**config.mk**
```make
export PLATFORM = asap7
export DESIGN_NAME = code_lock_ctrl
export DESIGN_NICKNAME = d
export VERILOG_FILES = /design/src/rtl/code_lock_ctrl_pkg.sv /design/src/rtl/code_lock_ctrl_lock_timer.sv /design/src/rtl/code_lock_ctrl.sv
export SDC_FILE = /design/constraint.sdc
export NUM_CORES = 1
export LEC_CHECK = 0
export ABC_AREA = 1
export BUFFER_PORTS_ARGS = -buffer_cell BUFx2_ASAP7_75t_R
export CAP_MARGIN = 20
export CELL_PAD_IN_SITES_DETAIL_PLACEMENT = 1
export CELL_PAD_IN_SITES_GLOBAL_PLACEMENT = 1
export CORE_ASPECT_RATIO = 0.5
export CORE_UTILIZATION = 45
export CORNER = BC
export CTS_BUF_LIST = BUFx4_ASAP7_75t_R BUFx8_ASAP7_75t_R
export DETAILED_ROUTE_END_ITERATION = 16
export PLACE_DENSITY_LB_ADDON = 0.1
export SETUP_SLACK_MARGIN = 50.0
export SYNTH_ARGS = -nofsm -noshare
export SYNTH_HDL_FRONTEND = slang
export SYNTH_SLANG_ARGS = --single-unit
```
**constraint.sdc**
```tcl
# times in ps, capacitances in fF
create_clock -name clk -period 410 [get_ports clk]
set_clock_uncertainty 15 [all_clocks]
set_input_delay 41 -clock clk [delete_from_list [all_inputs] [get_ports clk]]
set_output_delay 41 -clock clk [all_outputs]
set_load 1 [all_outputs]
```
**src/rtl/code_lock_ctrl_pkg.sv**
```systemverilog
// Shared definitions for the keypad lock controller.
//   state_e     : controller state encoding
//   max_int     : larger of two integers (timer sizing)
//   cnt_w       : bits needed to hold the values 0..n
//   lowest_set  : index of the lowest set bit (button priority encode)
package code_lock_ctrl_pkg;

  typedef enum logic [1:0] {
    ST_LOCKED   = 2'd0,
    ST_UNLOCKED = 2'd1,
    ST_PROGRAM  = 2'd2,
    ST_LOCKOUT  = 2'd3
  } state_e;

  function automatic int max_int(input int a, input int b);
    return (a > b) ? a : b;
  endfunction

  function automatic int cnt_w(input int n);
    return (n < 1) ? 1 : $clog2(n + 1);
  endfunction

  // Scanning downwards leaves the lowest set index as the final value.
  function automatic int lowest_set(input logic [31:0] v);
    int r;
    r = 0;
    for (int i = 31; i >= 0; i--) begin
      if (v[i]) r = i;
    end
    return r;
  endfunction

endpackage

```
**src/rtl/code_lock_ctrl_lock_timer.sv**
```systemverilog
// Down-counter shared by the lockout period and the auto-relock delay.
//   clk        in  rising-edge clock
//   reset      in  synchronous, active-high
//   load_i     in  load load_val_i (takes priority over counting)
//   load_val_i in  number of running cycles until done_o
//   run_i      in  count enable; count holds while low
//   done_o     out high during the last running cycle of the period
module lock_timer #(
  parameter int CNT_W = 4
) (
  input  logic             clk,
  input  logic             reset,
  input  logic             load_i,
  input  logic [CNT_W-1:0] load_val_i,
  input  logic             run_i,
  output logic             done_o
);

  logic [CNT_W-1:0] count_q;

  always_ff @(posedge clk) begin
    if (reset) begin
      count_q <= '0;
    end else if (load_i) begin
      count_q <= load_val_i;
    end else if (run_i && (count_q != '0)) begin
      count_q <= count_q - 1'b1;
    end
  end

  // A count of 1 marks the final cycle; a zero load (disabled timer) never fires.
  assign done_o = run_i && (count_q == CNT_W'(1));

endmodule

```
**src/rtl/code_lock_ctrl.sv**
```systemverilog
// Keypad lock controller: digit entry, code compare, lockout after repeated
// failures, optional timed auto-relock and in-field code reprogramming.
//   clk         in  rising-edge clock
//   reset       in  synchronous, active-high
//   but         in  one-cycle digit strobes, lowest set index wins
//   open        in  one-cycle strobe: compare entry with stored code
//   relock      in  one-cycle strobe: relock (or abort programming and relock)
//   prog        in  one-cycle strobe: start reprogramming from UNLOCKED
//   lock        out 1 = locked
//   locked_out  out 1 while in LOCKOUT
//   programming out 1 while in PROGRAM
//   fail_count  out consecutive failed attempts, saturating at MAX_FAILS
module code_lock_ctrl
  import code_lock_ctrl_pkg::*;
#(
  parameter int NUM_BUTTONS = 4,
  parameter int CODE_LEN    = 4,
  parameter logic [CODE_LEN*$clog2(NUM_BUTTONS)-1:0] DEFAULT_CODE = {2'd2, 2'd1, 2'd3, 2'd0},
  parameter int MAX_FAILS   = 3,
  parameter int LOCKOUT_CYC = 1024,
  parameter int RELOCK_CYC  = 0
) (
  input  logic                           clk,
  input  logic                           reset,
  input  logic [NUM_BUTTONS-1:0]         but,
  input  logic                           open,
  input  logic                           relock,
  input  logic                           prog,
  output logic                           lock,
  output logic                           locked_out,
  output logic                           programming,
  output logic [$clog2(MAX_FAILS+1)-1:0] fail_count
);

  localparam int DIGIT_W = $clog2(NUM_BUTTONS);
  localparam int CODE_W  = CODE_LEN * DIGIT_W;
  localparam int IDX_W   = cnt_w(CODE_LEN);
  localparam int FC_W    = $clog2(MAX_FAILS + 1);
  localparam int TMR_W   = cnt_w(max_int(LOCKOUT_CYC, RELOCK_CYC));

  state_e             state_q, state_d;
  logic [IDX_W-1:0]   idx_q, idx_d;
  logic               ovf_q, ovf_d;
  logic [CODE_W-1:0]  entry_q, entry_d;
  logic [CODE_W-1:0]  shadow_q, shadow_d;
  logic [CODE_W-1:0]  code_q, code_d;
  logic [FC_W-1:0]    fc_q, fc_d;
  logic               lock_q, lo_q, prg_q;

  logic               digit_vld;
  logic [DIGIT_W-1:0] digit;
  logic               tmr_load, tmr_run, tmr_done;
  logic [TMR_W-1:0]   tmr_val;

  // Digit 0 occupies the MSBs of a code buffer.
  function automatic logic [CODE_W-1:0] put_digit(input logic [CODE_W-1:0] buf_v,
                                                  input logic [IDX_W-1:0]  pos,
                                                  input logic [DIGIT_W-1:0] d);
    logic [CODE_W-1:0] r;
    r = buf_v;
    for (int i = 0; i < CODE_LEN; i++) begin
      if (pos == IDX_W'(i)) r[(CODE_LEN-1-i)*DIGIT_W +: DIGIT_W] = d;
    end
    return r;
  endfunction

  assign digit_vld = |but;
  assign digit     = DIGIT_W'(lowest_set(32'(but)));

  always_comb begin
    state_d  = state_q;
    idx_d    = idx_q;
    ovf_d    = ovf_q;
    entry_d  = entry_q;
    shadow_d = shadow_q;
    code_d   = code_q;
    fc_d     = fc_q;
    case (state_q)
      ST_LOCKED: begin
        // open wins over a coincident digit and judges the pre-edge entry.
        if (open) begin
          if ((idx_q == IDX_W'(CODE_LEN)) && !ovf_q && (entry_q == code_q)) begin
            state_d = ST_UNLOCKED;
            fc_d    = '0;
          end else begin
            if (fc_q != FC_W'(MAX_FAILS)) fc_d = fc_q + 1'b1;
            if (fc_d == FC_W'(MAX_FAILS)) state_d = ST_LOCKOUT;
          end
          idx_d   = '0;
          ovf_d   = 1'b0;
          entry_d = '0;
        end else if (digit_vld) begin
          if (idx_q < IDX_W'(CODE_LEN)) begin
            entry_d = put_digit(entry_q, idx_q, digit);
            idx_d   = idx_q + 1'b1;
          end else begin
            ovf_d = 1'b1;
          end
        end
      end
      ST_UNLOCKED: begin
        if (prog) begin
          state_d = ST_PROGRAM;
          idx_d   = '0;
        end else if (relock || tmr_done) begin
          state_d = ST_LOCKED;
        end
      end
      ST_PROGRAM: begin
        if (relock) begin
          state_d = ST_LOCKED;
          idx_d   = '0;
        end else if (open) begin
          state_d = ST_UNLOCKED;
          idx_d   = '0;
        end else if (digit_vld) begin
          shadow_d = put_digit(shadow_q, idx_q, digit);
          if (idx_q == IDX_W'(CODE_LEN - 1)) begin
            code_d  = shadow_d;
            state_d = ST_UNLOCKED;
            idx_d   = '0;
          end else begin
            idx_d = idx_q + 1'b1;
          end
        end
      end
      ST_LOCKOUT: begin
        if (tmr_done) begin
          state_d = ST_LOCKED;
          fc_d    = '0;
        end
      end
      default: state_d = ST_LOCKED;
    endcase
  end

  // The timer reloads on every entry to UNLOCKED or LOCKOUT; PROGRAM freezes it.
  assign tmr_load = (state_d != state_q) &&
                    ((state_d == ST_UNLOCKED) || (state_d == ST_LOCKOUT));
  assign tmr_val  = (state_d == ST_LOCKOUT) ? TMR_W'(LOCKOUT_CYC) : TMR_W'(RELOCK_CYC);
  assign tmr_run  = (state_q == ST_LOCKOUT) ||
                    ((state_q == ST_UNLOCKED) && (RELOCK_CYC > 0));

  lock_timer #(
    .CNT_W (TMR_W)
  ) u_timer (
    .clk        (clk),
    .reset      (reset),
    .load_i     (tmr_load),
    .load_val_i (tmr_val),
    .run_i      (tmr_run),
    .done_o     (tmr_done)
  );

  always_ff @(posedge clk) begin
    if (reset) begin
      state_q <= ST_LOCKED;
      idx_q   <= '0;
      ovf_q   <= 1'b0;
      entry_q <= '0;
      code_q  <= DEFAULT_CODE;
      fc_q    <= '0;
      lock_q  <= 1'b1;
      lo_q    <= 1'b0;
      prg_q   <= 1'b0;
    end else begin
      state_q <= state_d;
      idx_q   <= idx_d;
      ovf_q   <= ovf_d;
      entry_q <= entry_d;
      code_q  <= code_d;
      fc_q    <= fc_d;
      lock_q  <= (state_d == ST_LOCKED) || (state_d == ST_LOCKOUT);
      lo_q    <= (state_d == ST_LOCKOUT);
      prg_q   <= (state_d == ST_PROGRAM);
    end
  end

  // Shadow contents are only meaningful after CODE_LEN digits overwrite them.
  always_ff @(posedge clk) begin
    shadow_q <= shadow_d;
  end

  assign lock        = lock_q;
  assign locked_out  = lo_q;
  assign programming = prg_q;
  assign fail_count  = fc_q;

endmodule

```
==> results of run 1 <==
final cells by class:
cell class,count,area (um2)
multi-input combinational,210,21.6
sequential,44,12.8
clock inverter,2,0.131
tap,46,1.34
clock buffer,6,0.612
timing repair buffer,13,0.948
fill,568,39.9
inverter,46,2.10
power by group:
group | switching, mW | total, mW | internal, mW
Combinational | 0.0394 | 0.0749 | 0.0355
Clock | 0.0541 | 0.0913 | 0.0372
Sequential | 0.0100 | 0.189 | 0.179
Total | 0.103 | 0.355 | 0.252
cell families (layout without fill, tap and decap cells):
logic type,after synthesis,after routing,share of synthesized area
AO/OA/AOI/OAI,79,79,0.217
flip-flops,44,44,0.345
XOR/XNOR,14,14,0.0603
AND/OR/NAND/NOR,117,117,0.303
buffers and inverters,52,67,0.0752
stage by stage:
stage | cell area (um2) | cells
detailed placement | 38.8 | 359
finish | 39.6 | 367
global placement | 38.8 | 359
CTS | 39.6 | 367
global route | 39.6 | 367
floorplan | 37.2 | 306
path summary, 6_finish.rpt:
path                     startpoint                               to  slack (ps)
max           idx_q[2]$_SDFFE_PP0P_  u_timer.count_q[1]$_SDFFE_PP0P_         172
min                           reset            locked_out$_SDFF_PP0_           2
max reg2reg   idx_q[2]$_SDFFE_PP0P_  u_timer.count_q[1]$_SDFFE_PP0P_         172
min reg2reg  code_q[6]$_SDFFE_PP0P_           code_q[6]$_SDFFE_PP0P_          23
metal layers:
layer,vias up,GRT usage,share of wire
M7,-,0,0
M6,0,0,0
M5,0,0.0180,0.031
M4,21,0.0242,0.048
M3,58,0.138,0.47
M2,1288,0.153,0.45
M1,1012,-,-
placed cells by master (no fill, tap or decap), drive strengths merged:
cell type / n
XOR2: 8
AO221: 1
INV: 48
NAND3: 5
OR4: 2
AND2: 20
AO21: 36
NOR2: 43
OA21: 7
NOR3: 1
XNOR2: 6
OR2: 1
DFFHQN: 44
OA211: 6
BUF: 19
AND4: 3
OR3: 1
AND3: 15
AOI21: 17
OAI21: 12
NAND2: 26
Yosys cell counts:
| master | instances | share of area |
|---|---|---|
| AND3x1 | 15 | 0.035 |
| AND4x1 | 3 | 0.0082 |
| BUFx2 | 2 | 0.0039 |
| AND2x2 | 20 | 0.047 |
| AO221x1 | 1 | 0.0039 |
| INVx2 | 4 | 0.0063 |
| NAND3x1 | 5 | 0.022 |
| INVx1 | 41 | 0.048 |
| OR3x1 | 1 | 0.0023 |
| NAND2x1 | 22 | 0.052 |
| AO21x1 | 36 | 0.085 |
| OAI21x1 | 12 | 0.038 |
| OA211x2 | 6 | 0.019 |
| NAND2x2 | 4 | 0.016 |
| OA21x2 | 7 | 0.019 |
| OR2x2 | 1 | 0.0023 |
| DFFHQNx1 | 44 | 0.34 |
| NOR3x1 | 1 | 0.0043 |
| OR4x1 | 2 | 0.0055 |
| BUFx6f | 3 | 0.012 |
| AOI21x1 | 17 | 0.053 |
| XNOR2x2 | 6 | 0.026 |
| XOR2x2 | 8 | 0.034 |
| NOR2x2 | 5 | 0.020 |
| INVx3 | 1 | 0.0020 |
| BUFx4f | 1 | 0.0031 |
| NOR2x1 | 38 | 0.089 |
registers in the layout (all words and copies together) (netlist names):
register         cells
locked_out           1
shadow_q             6
code_q               8
lock                 1
ovf_q                1
programming          1
u_timer.count_q     11
state_q              2
idx_q                3
entry_q              8
fail_count           2
worst reg2reg max path, stage delays in order (launching register included):
cell and delay [ps]:
DFFHQNx1 60, NOR2x1 18, NAND2x1 12, NOR2x1 9
NAND2x1 12, INVx1 13, AOI21x1 11, OAI21x1 15
NAND2x2 16, NAND2x2 25, AOI21x1 20
==> flow_summary_export.csv, run 1 <==
group,metric,value,unit
clock_tree,htree_levels,2,
timing,fin_ws,172,ps
clock_tree,cts_num_sinks,44,
synth,netlist_instances,306,
routing,wire_per_inst,1.76,um
routing,vias,2379,
routing,routedLengthm2,288,um
power,powerDensity,8980,nW/um2
timing,tightestPinTransition,118,ps
synth,ys_warn_count,1,
global_route,grt_pass1_wl,1.09,mm
timing,rsz0062_at_grt,"false",
global_route,grt_max_degree,21,
placement,dpl_worst_slack,171,ps
timing,setup_tns,0,ps
synth,ys_types,27,
power,irDropWorstVdd,2.73,mV
setup_path,startpoint_type,"flop",
setup_path,critPathKind,"reg2reg",
setup_path,critical_path_arrival,254,ps
setup_path,cp_slowest_cell,"DFFHQNx1",
die,fp.dieW,14.9,um
setup_path,critical_path_depth,10,
routing,drt_iter0_drc,54,
hold_path,hp-class,"in2reg",
setup_path,cpPeakStageDelay,60,ps
routing,via_per_inst,6.48,
die,dieArea,125,um2
routing,totalWireLength,646,um
timing,final_hold_viol_count,0,
clock_tree,clk_latency,44,ps
clock_tree,cts_hold_buf,0,
global_route,grt_usage,0.0688,
clock_tree,cts_tree,"built",
clock_tree,root_buffer,"BUFx4",
timing,drv_slew,0,
timing,fin_crit_sh,0.580,
timing,layout_min_cycle_time,238,ps
setup_path,critical_path_required,426,ps
die,ioPinCount,14,
synth,synth_area,37.2,um2
synth,syn_area_per_cell,0.122,um2
setup_path,crit_path_end_kind,"flop",
timing,finalSetupViolations,0,
power,power,355,uW
die,fp.coreArea,79.5,um2
finish,diodes,0,
finish,layout-drive-gt1-share,0.259,
timing,slew_headroom,0.631,
routing,drtPass1Iterations,3,
placement,port_buffers,13,
routing,wl_m3,306,um
synth,synth-seq-cells,44,
timing,fin_hold_ws,2.16,ps
clock_tree,cts_resized,0,
routing,dr_wl_m4,31,um
finish,final_nets,329,
placement,gp_congestion,0.535,
outcome,status,"finished clean",
global_route,grt_pass1_vias,2405,
global_route,globalRoute.totalOverflow,0,
setup_path,crit_path_cell_trace,"NOR2x1, NAND2x1, NOR2x1, NAND2x1, INVx1, AOI21x1, OAI21x1, NAND2x2, NAND2x2, AOI21x1",
finish,syn2layout_area_growth,6.27,%
routing,drtAntennaViolNets,0,
setup_path,path_max_fanout,10,
timing,max_clock_freq,4200,MHz
clock_tree,cts_setup_buffers,0,
synth,synthesis.nets,315,
power,leakage,25.8,nW
setup_path,crit_family,"simple AND/OR/NAND/NOR gates",
die,start_util,0.469,
clock_tree,path_clk_slew,20,ps
placement,dp_hpwl,535,um
clock_tree,cts_buffer_depth,2,
flow_run,maxCapViolCount,0,
setup_path,r2r_cells,10,
die,rows,23,
finish,fin_util,0.498,
clock_tree,numCtsBuffers,5,
routing,drcViolationCount,0,
synth,seq_area_frac_synth,0.345,
die,die_h,8.43,um
setup_path,path_buf_inv,1,
hold_path,hold_depth,2,
(Power assumes the default switching activity.)
==> run 2: changes to the inputs <==
- clock period: 410 -> 197 ps (I/O delays scaled with it)
==> run 2 against run 1 <==
The run now ends with negative setup slack unresolved. Total power increased by 130%. Clock-buffer cell count unchanged. First-iteration DRC count decreased by 44%. Sequential share of layout area decreased by 6.7 points. Routed wire length increased by 27%. Global-route usage increased by 1.5 points. Maximum frequency increased by 17%. Core utilization increased by 13 points. Worst setup slack got worse by 180 ps. Final cell count increased by 25%. Flip-flop and latch count unchanged. Design area increased by 26%. Critical endpoint is now fail_count[1]$_SDFFE_PP0P_. Largest power group unchanged.
==> flow_summary_export.csv, run 2 (synthesis results as in run 1) <==
group,metric,value,unit
routing,drt_iter0_drc,30,
setup_path,crit_family,"simple AND/OR/NAND/NOR gates",
routing,drtAntennaViolNets,0,
clock_tree,htree_levels,2,
hold_path,hp-class,"in2reg",
power,power,800,uW
timing,final_hold_viol_count,0,
power,irDropWorstVdd,7.36,mV
placement,dp_cells,425,
power,powerDensity,16000,nW/um2
finish,largest_register_ffs,11,
setup_path,critical_path_required,218,ps
timing,slew_headroom,0.713,
placement,gp_congestion,0.516,
global_route,grt_max_degree,13,
finish,syn2layout_area_growth,34.1,%
clock_tree,clk_latency,43,ps
die,dieArea,125,um2
timing,finalSetupViolations,14,
timing,setup_tns,-65.6,ps
outcome,violations,"negative setup slack",
timing,fin_ws,-7.26,ps
die,start_util,0.469,
die,ioPinCount,14,
finish,layout-drive-gt1-share,0.477,
clock_tree,root_buffer,"BUFx4",
setup_path,path_max_fanout,3,
global_route,globalRoute.totalOverflow,0,
placement,dp_hpwl,623,um
finish,final_common_cell,"BUFx3",
finish,fillers,628,
placement,dpl_worst_slack,-12.4,ps
setup_path,crit_path_cell_trace,"AND2x4, NAND2x2, NOR2x1, NAND2x1, INVx1, BUFx3, NAND2x1, AND2x2, OA21x2, AND2x2",
timing,layout_min_cycle_time,204,ps
setup_path,critical_path_arrival,225,ps
placement,port_buffers,13,
routing,via_per_inst,6.36,
finish,diodes,0,
global_route,grt_pass1_wl,1.34,mm
finish,final_nets,422,
routing,drtPass1Iterations,3,
timing,drv_slew,0,
clock_tree,numCtsBuffers,5,
finish,layout_common_cells,"79 x BUFx3, 42 x DFFHQNx1, 36 x AO21x1",
outcome,status,"finished with violations",
routing,vias,2917,
power,leakage,40.3,nW
setup_path,critPathKind,"reg2reg",
timing,tightestPinTransition,91.7,ps
die,fp.coreArea,79.5,um2
die,die_h,8.43,um
die,rows,23,
timing,rsz0062_at_grt,"true",
routing,drcViolationCount,0,
clock_tree,cts_tree,"built",
setup_path,startpoint_type,"flop",
setup_path,path_buf_inv,2,
clock_tree,path_clk_slew,18,ps
clock_tree,cts_buffer_depth,2,
setup_path,cpPeakStageDelay,47,ps
finish,multi_input_area,23.1,um2
die,fp.dieW,14.9,um
clock_tree,cts_num_sinks,44,
setup_path,cp_slowest_cell,"DFFHQNx1",
timing,max_clock_freq,4900,MHz
finish,fin_util,0.628,
setup_path,crit_path_end_kind,"flop",
finish,top_register,"u_timer.count_q",
routing,wire_per_inst,1.79,um
global_route,grt_usage,0.0840,
flow_run,maxCapViolCount,0,
finish,stdcell_count,459,
timing,fin_crit_sh,1.04,
global_route,grt_pass1_vias,2918,
finish,reg_top3,"u_timer.count_q: 11 flops, code_q: 8 flops, entry_q: 8 flops",
routing,totalWireLength,823,um
finish,regArea,12.9,um2
run 2: changes by cell type in the layout (fill, tap and decap cells not counted), sizes merged:
cell / change
BUF: +92
INV: -1
NAND2: +1
run 2: power breakdown:
part / switching [mW] / internal, mW / total, mW
clock network: 0.111 / 0.0749 / 0.186
logic: 0.104 / 0.119 / 0.223
registers: 0.0190 / 0.373 / 0.392
total: 0.233 / 0.567 / 0.800
run 2: routing by layer:
layer	up-vias	track usage	routed length (um)
M7	-	0	0
M6	0	0	0
M5	0	0.0162	15
M4	18	0.0208	38
M3	76	0.192	441
M2	1626	0.174	328
M1	1197	-	-
run 2: final timing paths:
kind | start | endpoint | slack, ps | cells past startpoint
max | idx_q[0]$_SDFFE_PP0P_ | fail_count[1]$_SDFFE_PP0P_ | -7 | 10
min | prog | programming$_SDFF_PP0_ | 5 | 4
max reg2reg | idx_q[0]$_SDFFE_PP0P_ | fail_count[1]$_SDFFE_PP0P_ | -7 | 10
min reg2reg | shadow_q[7]$_DFFE_PP_ | shadow_q[7]$_DFFE_PP_ | 32 | 2
run 2: per-stage QoR:
stage	instance area [um2]	hold slack (ps)
floorplan	38.5	21.5
detailed placement	45.9	28.4
CTS	49.0	3.75
global placement	45.9	27.8
finish	49.9	4.51
global route	49.9	4.82
run 2: layout make-up:
cell class	count	share of cell area
multi-input cells	211	0.463
flip-flops and latches	44	0.258
repair buffers	105	0.193
inverters	46	0.0456
well taps	46	0.0269
clock buffers	6	0.0123
clock inverters	1	0.00117
run 2: timing repair:
| item | in CTS | in global routing |
|---|---|---|
| gates resized for setup | 15 | 10 |
| pin swaps | 14 | 8 |
| cloned | 1 | 0 |
| endpoints found under the setup margin | 46 | 46 |
| setup buffers | 16 | 7 |
| endpoints found under the hold margin | 9 | 0 |
| hold buffers | 3 | 0 |
run 2: worst register-to-register path: stages (launching register included):
cell,delay [ps]
DFFHQNx1,47
AND2x4,21
NAND2x2,9
NOR2x1,8
NAND2x1,11
INVx1,11
BUFx3,15
NAND2x1,11
AND2x2,19
OA21x2,16
AND2x2,14
==> run 3: changes to the inputs <==
- clock period: 197 -> 190 ps (I/O delays scaled with it)
==> run 3 against run 2 <==
The run still ends with negative setup slack unresolved. Die area stayed put. First-iteration DRC count is 10% higher. Hold slack worse by 0.79 ps. Register-to-register slack worse by 6 ps. Flip-flop and latch count stayed put. Global-route usage is 0.12 points lower. Critical endpoint is now u_timer.count_q[7]$_SDFFE_PP0P_. Largest cell class unchanged. Highest routed layer unchanged.
==> flow_summary_export.csv, run 3 (synthesis results as in run 1) <==
group,metric,value,unit
outcome,status,"finished with violations",
outcome,violations,"negative setup slack",
placement,port_buffers,13,
clock_tree,htree_levels,2,
setup_path,critical_path_arrival,220,ps
timing,fin_crit_sh,1.07,
placement,dpl_worst_slack,-19.5,ps
setup_path,critical_path_required,207,ps
power,switching_power,240,uW
global_route,grt_pass1_wl,1.32,mm
power,clock_power_share,0.227,
setup_path,cpPeakStageDelay,49,ps
die,fp.coreArea,79.5,um2
global_route,grt_pass1_vias,2900,
setup_path,r2r_start,"idx_q[2]$_SDFFE_PP0P_",
timing,fin_ws,-13.1,ps
routing,drt_iter0_drc,33,
global_route,globalRoute.totalOverflow,0,
setup_path,path_buf_inv,1,
timing,slew_headroom,0.733,
placement,gp_congestion,0.518,
setup_path,crit_family,"simple AND/OR/NAND/NOR gates",
setup_path,crit_path_cell_trace,"NOR2x1, NAND2x2, NOR2x1, NAND2x1, INVx1, AOI21x1, OAI21x1, NAND2x2, NAND2x2, AOI21x1",
power,power,833,uW
power,power_frac_seq,0.489,
finish,fillers,624,
power,leakage,40.7,nW
timing,setup_tns,-272,ps
finish,syn2layout_area_growth,35.8,%
setup_path,path_max_fanout,5,
setup_path,worst_path_most_repeated_cell,"NAND2x2",
routing,dr_wl_m4,34,um
setup_path,endpoint,"u_timer.count_q[7]$_SDFFE_PP0P_",
finish,largest_register_ffs,11,
routing,wl_m3,422,um
clock_tree,root_buffer,"BUFx4",
hold_path,hp-class,"in2reg",
power,switching_share,0.289,
routing,drtPass1Iterations,3,
timing,final_hold_viol_count,0,
die,dieArea,125,um2
routing,via_per_inst,6.17,
power,powerDensity,16500,nW/um2
timing,drv_slew,0,
finish,fin_util,0.636,
setup_path,regToRegSetupSlack,-13,ps
flow_run,maxCapViolCount,0,
power,internal-power,592,uW
setup_path,r2r_end,"u_timer.count_q[7]$_SDFFE_PP0P_",
clock_tree,cts_tree,"built",
die,rows,23,
finish,diodes,0,
clock_tree,numCtsBuffers,5,
global_route,grt_max_degree,13,
routing,routedLengthm2,346,um
setup_path,cp_slowest_cell,"DFFHQNx1",
setup_path,crit_path_end_kind,"flop",
finish,top_register,"u_timer.count_q",
timing,tightestPinTransition,85.5,ps
setup_path,critPathKind,"reg2reg",
finish,regArea,12.9,um2
finish,layout_common_cells,"88 x BUFx3, 42 x DFFHQNx1, 35 x INVx1",
routing,wire_per_inst,1.76,um
die,ioPinCount,14,
routing,drcViolationCount,0,
die,start_util,0.469,
setup_path,critical_path_depth,10,
power,irDropWorstVdd,6.67,mV
setup_path,r2r_cells,10,
finish,layout-drive-gt1-share,0.494,
global_route,grt_usage,0.0827,
finish,reg_top3,"u_timer.count_q: 11 flops, code_q: 8 flops, entry_q: 8 flops",
power,p_comb_frac,0.284,
finish,multi_input_area,23.3,um2
timing,finalSetupViolations,31,
placement,dp_hpwl,622,um
timing,fin_hold_ws,3.72,ps
clock_tree,clk_latency,43,ps
clock_tree,cts_buffer_depth,2,
clock_tree,path_clk_slew,19,ps
setup_path,crit_start,"idx_q[2]$_SDFFE_PP0P_",
timing,rsz0062_at_grt,"true",
die,die_h,8.43,um
finish,final_common_cell,"BUFx3",
die,fp.dieW,14.9,um
finish,final_nets,428,
routing,vias,2867,
timing,layout_min_cycle_time,203,ps
timing,max_clock_freq,4920,MHz
routing,totalWireLength,817,um
clock_tree,cts_num_sinks,44,
routing,drtAntennaViolNets,0,
setup_path,startpoint_type,"flop",
[run 3: cell types whose count changed in the layout (fill, tap and decap cells not counted), sizes merged]
cell / delta
BUF: +6
[run 3: power groups by stage]
stage	registers, mW	clock network, mW	logic (mW)
finish	0.407	0.189	0.236
global route	0.408	0.202	0.246
CTS	0.407	0.193	0.225
detailed placement	0.420	0	0.207
global placement	0.420	0	0.204
floorplan	0.418	0	0.155
[run 3: final cells by class]
class                      count  share of cell area
clock buffer                   6              0.0121
multi-input combinational    211               0.461
timing repair buffer         111               0.200
sequential                    44               0.254
tap                           46              0.0265
clock inverter                 1             0.00115
inverter                      46              0.0450
[run 3: through the flow]
step	area (um2)	std cells
floorplan	38.5	306
global placement	46.4	431
detailed placement	46.4	431
CTS	49.2	456
global route	50.6	465
finish	50.6	465
[run 3: worst min-delay path by stage]
| stage | from | to | slack (ps) | cells past startpoint |
|---|---|---|---|---|
| after floorplan | code_q[6]$_SDFFE_PP0P_ | code_q[6]$_SDFFE_PP0P_ | 21 | 1 |
| after global placement | reset | locked_out$_SDFF_PP0_ | 27 | 2 |
| after detailed placement | reset | locked_out$_SDFF_PP0_ | 28 | 2 |
| after CTS | prog | programming$_SDFF_PP0_ | 3 | 4 |
| after global routing | open | entry_q[1]$_SDFFE_PP0P_ | 4 | 3 |
| final | open | entry_q[1]$_SDFFE_PP0P_ | 4 | 3 |
[run 3: what timing repair did]
action,CTS,global route
gates cloned,1,0
gates resized for setup,15,13
hold endpoints to repair,9,0
hold buffers,2,0
endpoints found under the setup margin,46,46
pin swaps,12,11
setup buffers,15,9
[run 3: tightest hold or removal path, stage by stage]
cell and delay (ps):
BUFx2 17, NOR2x1 15, OA211x2 23
[run 3: routing by layer]
layer,share of wire,up-vias,global-route usage
M7,0,-,0
M2,0.42,1583,0.178
M3,0.52,58,0.185
M4,0.042,17,0.0217
M1,-,1209,-
M6,0,0,0
M5,0.016,0,0.0123
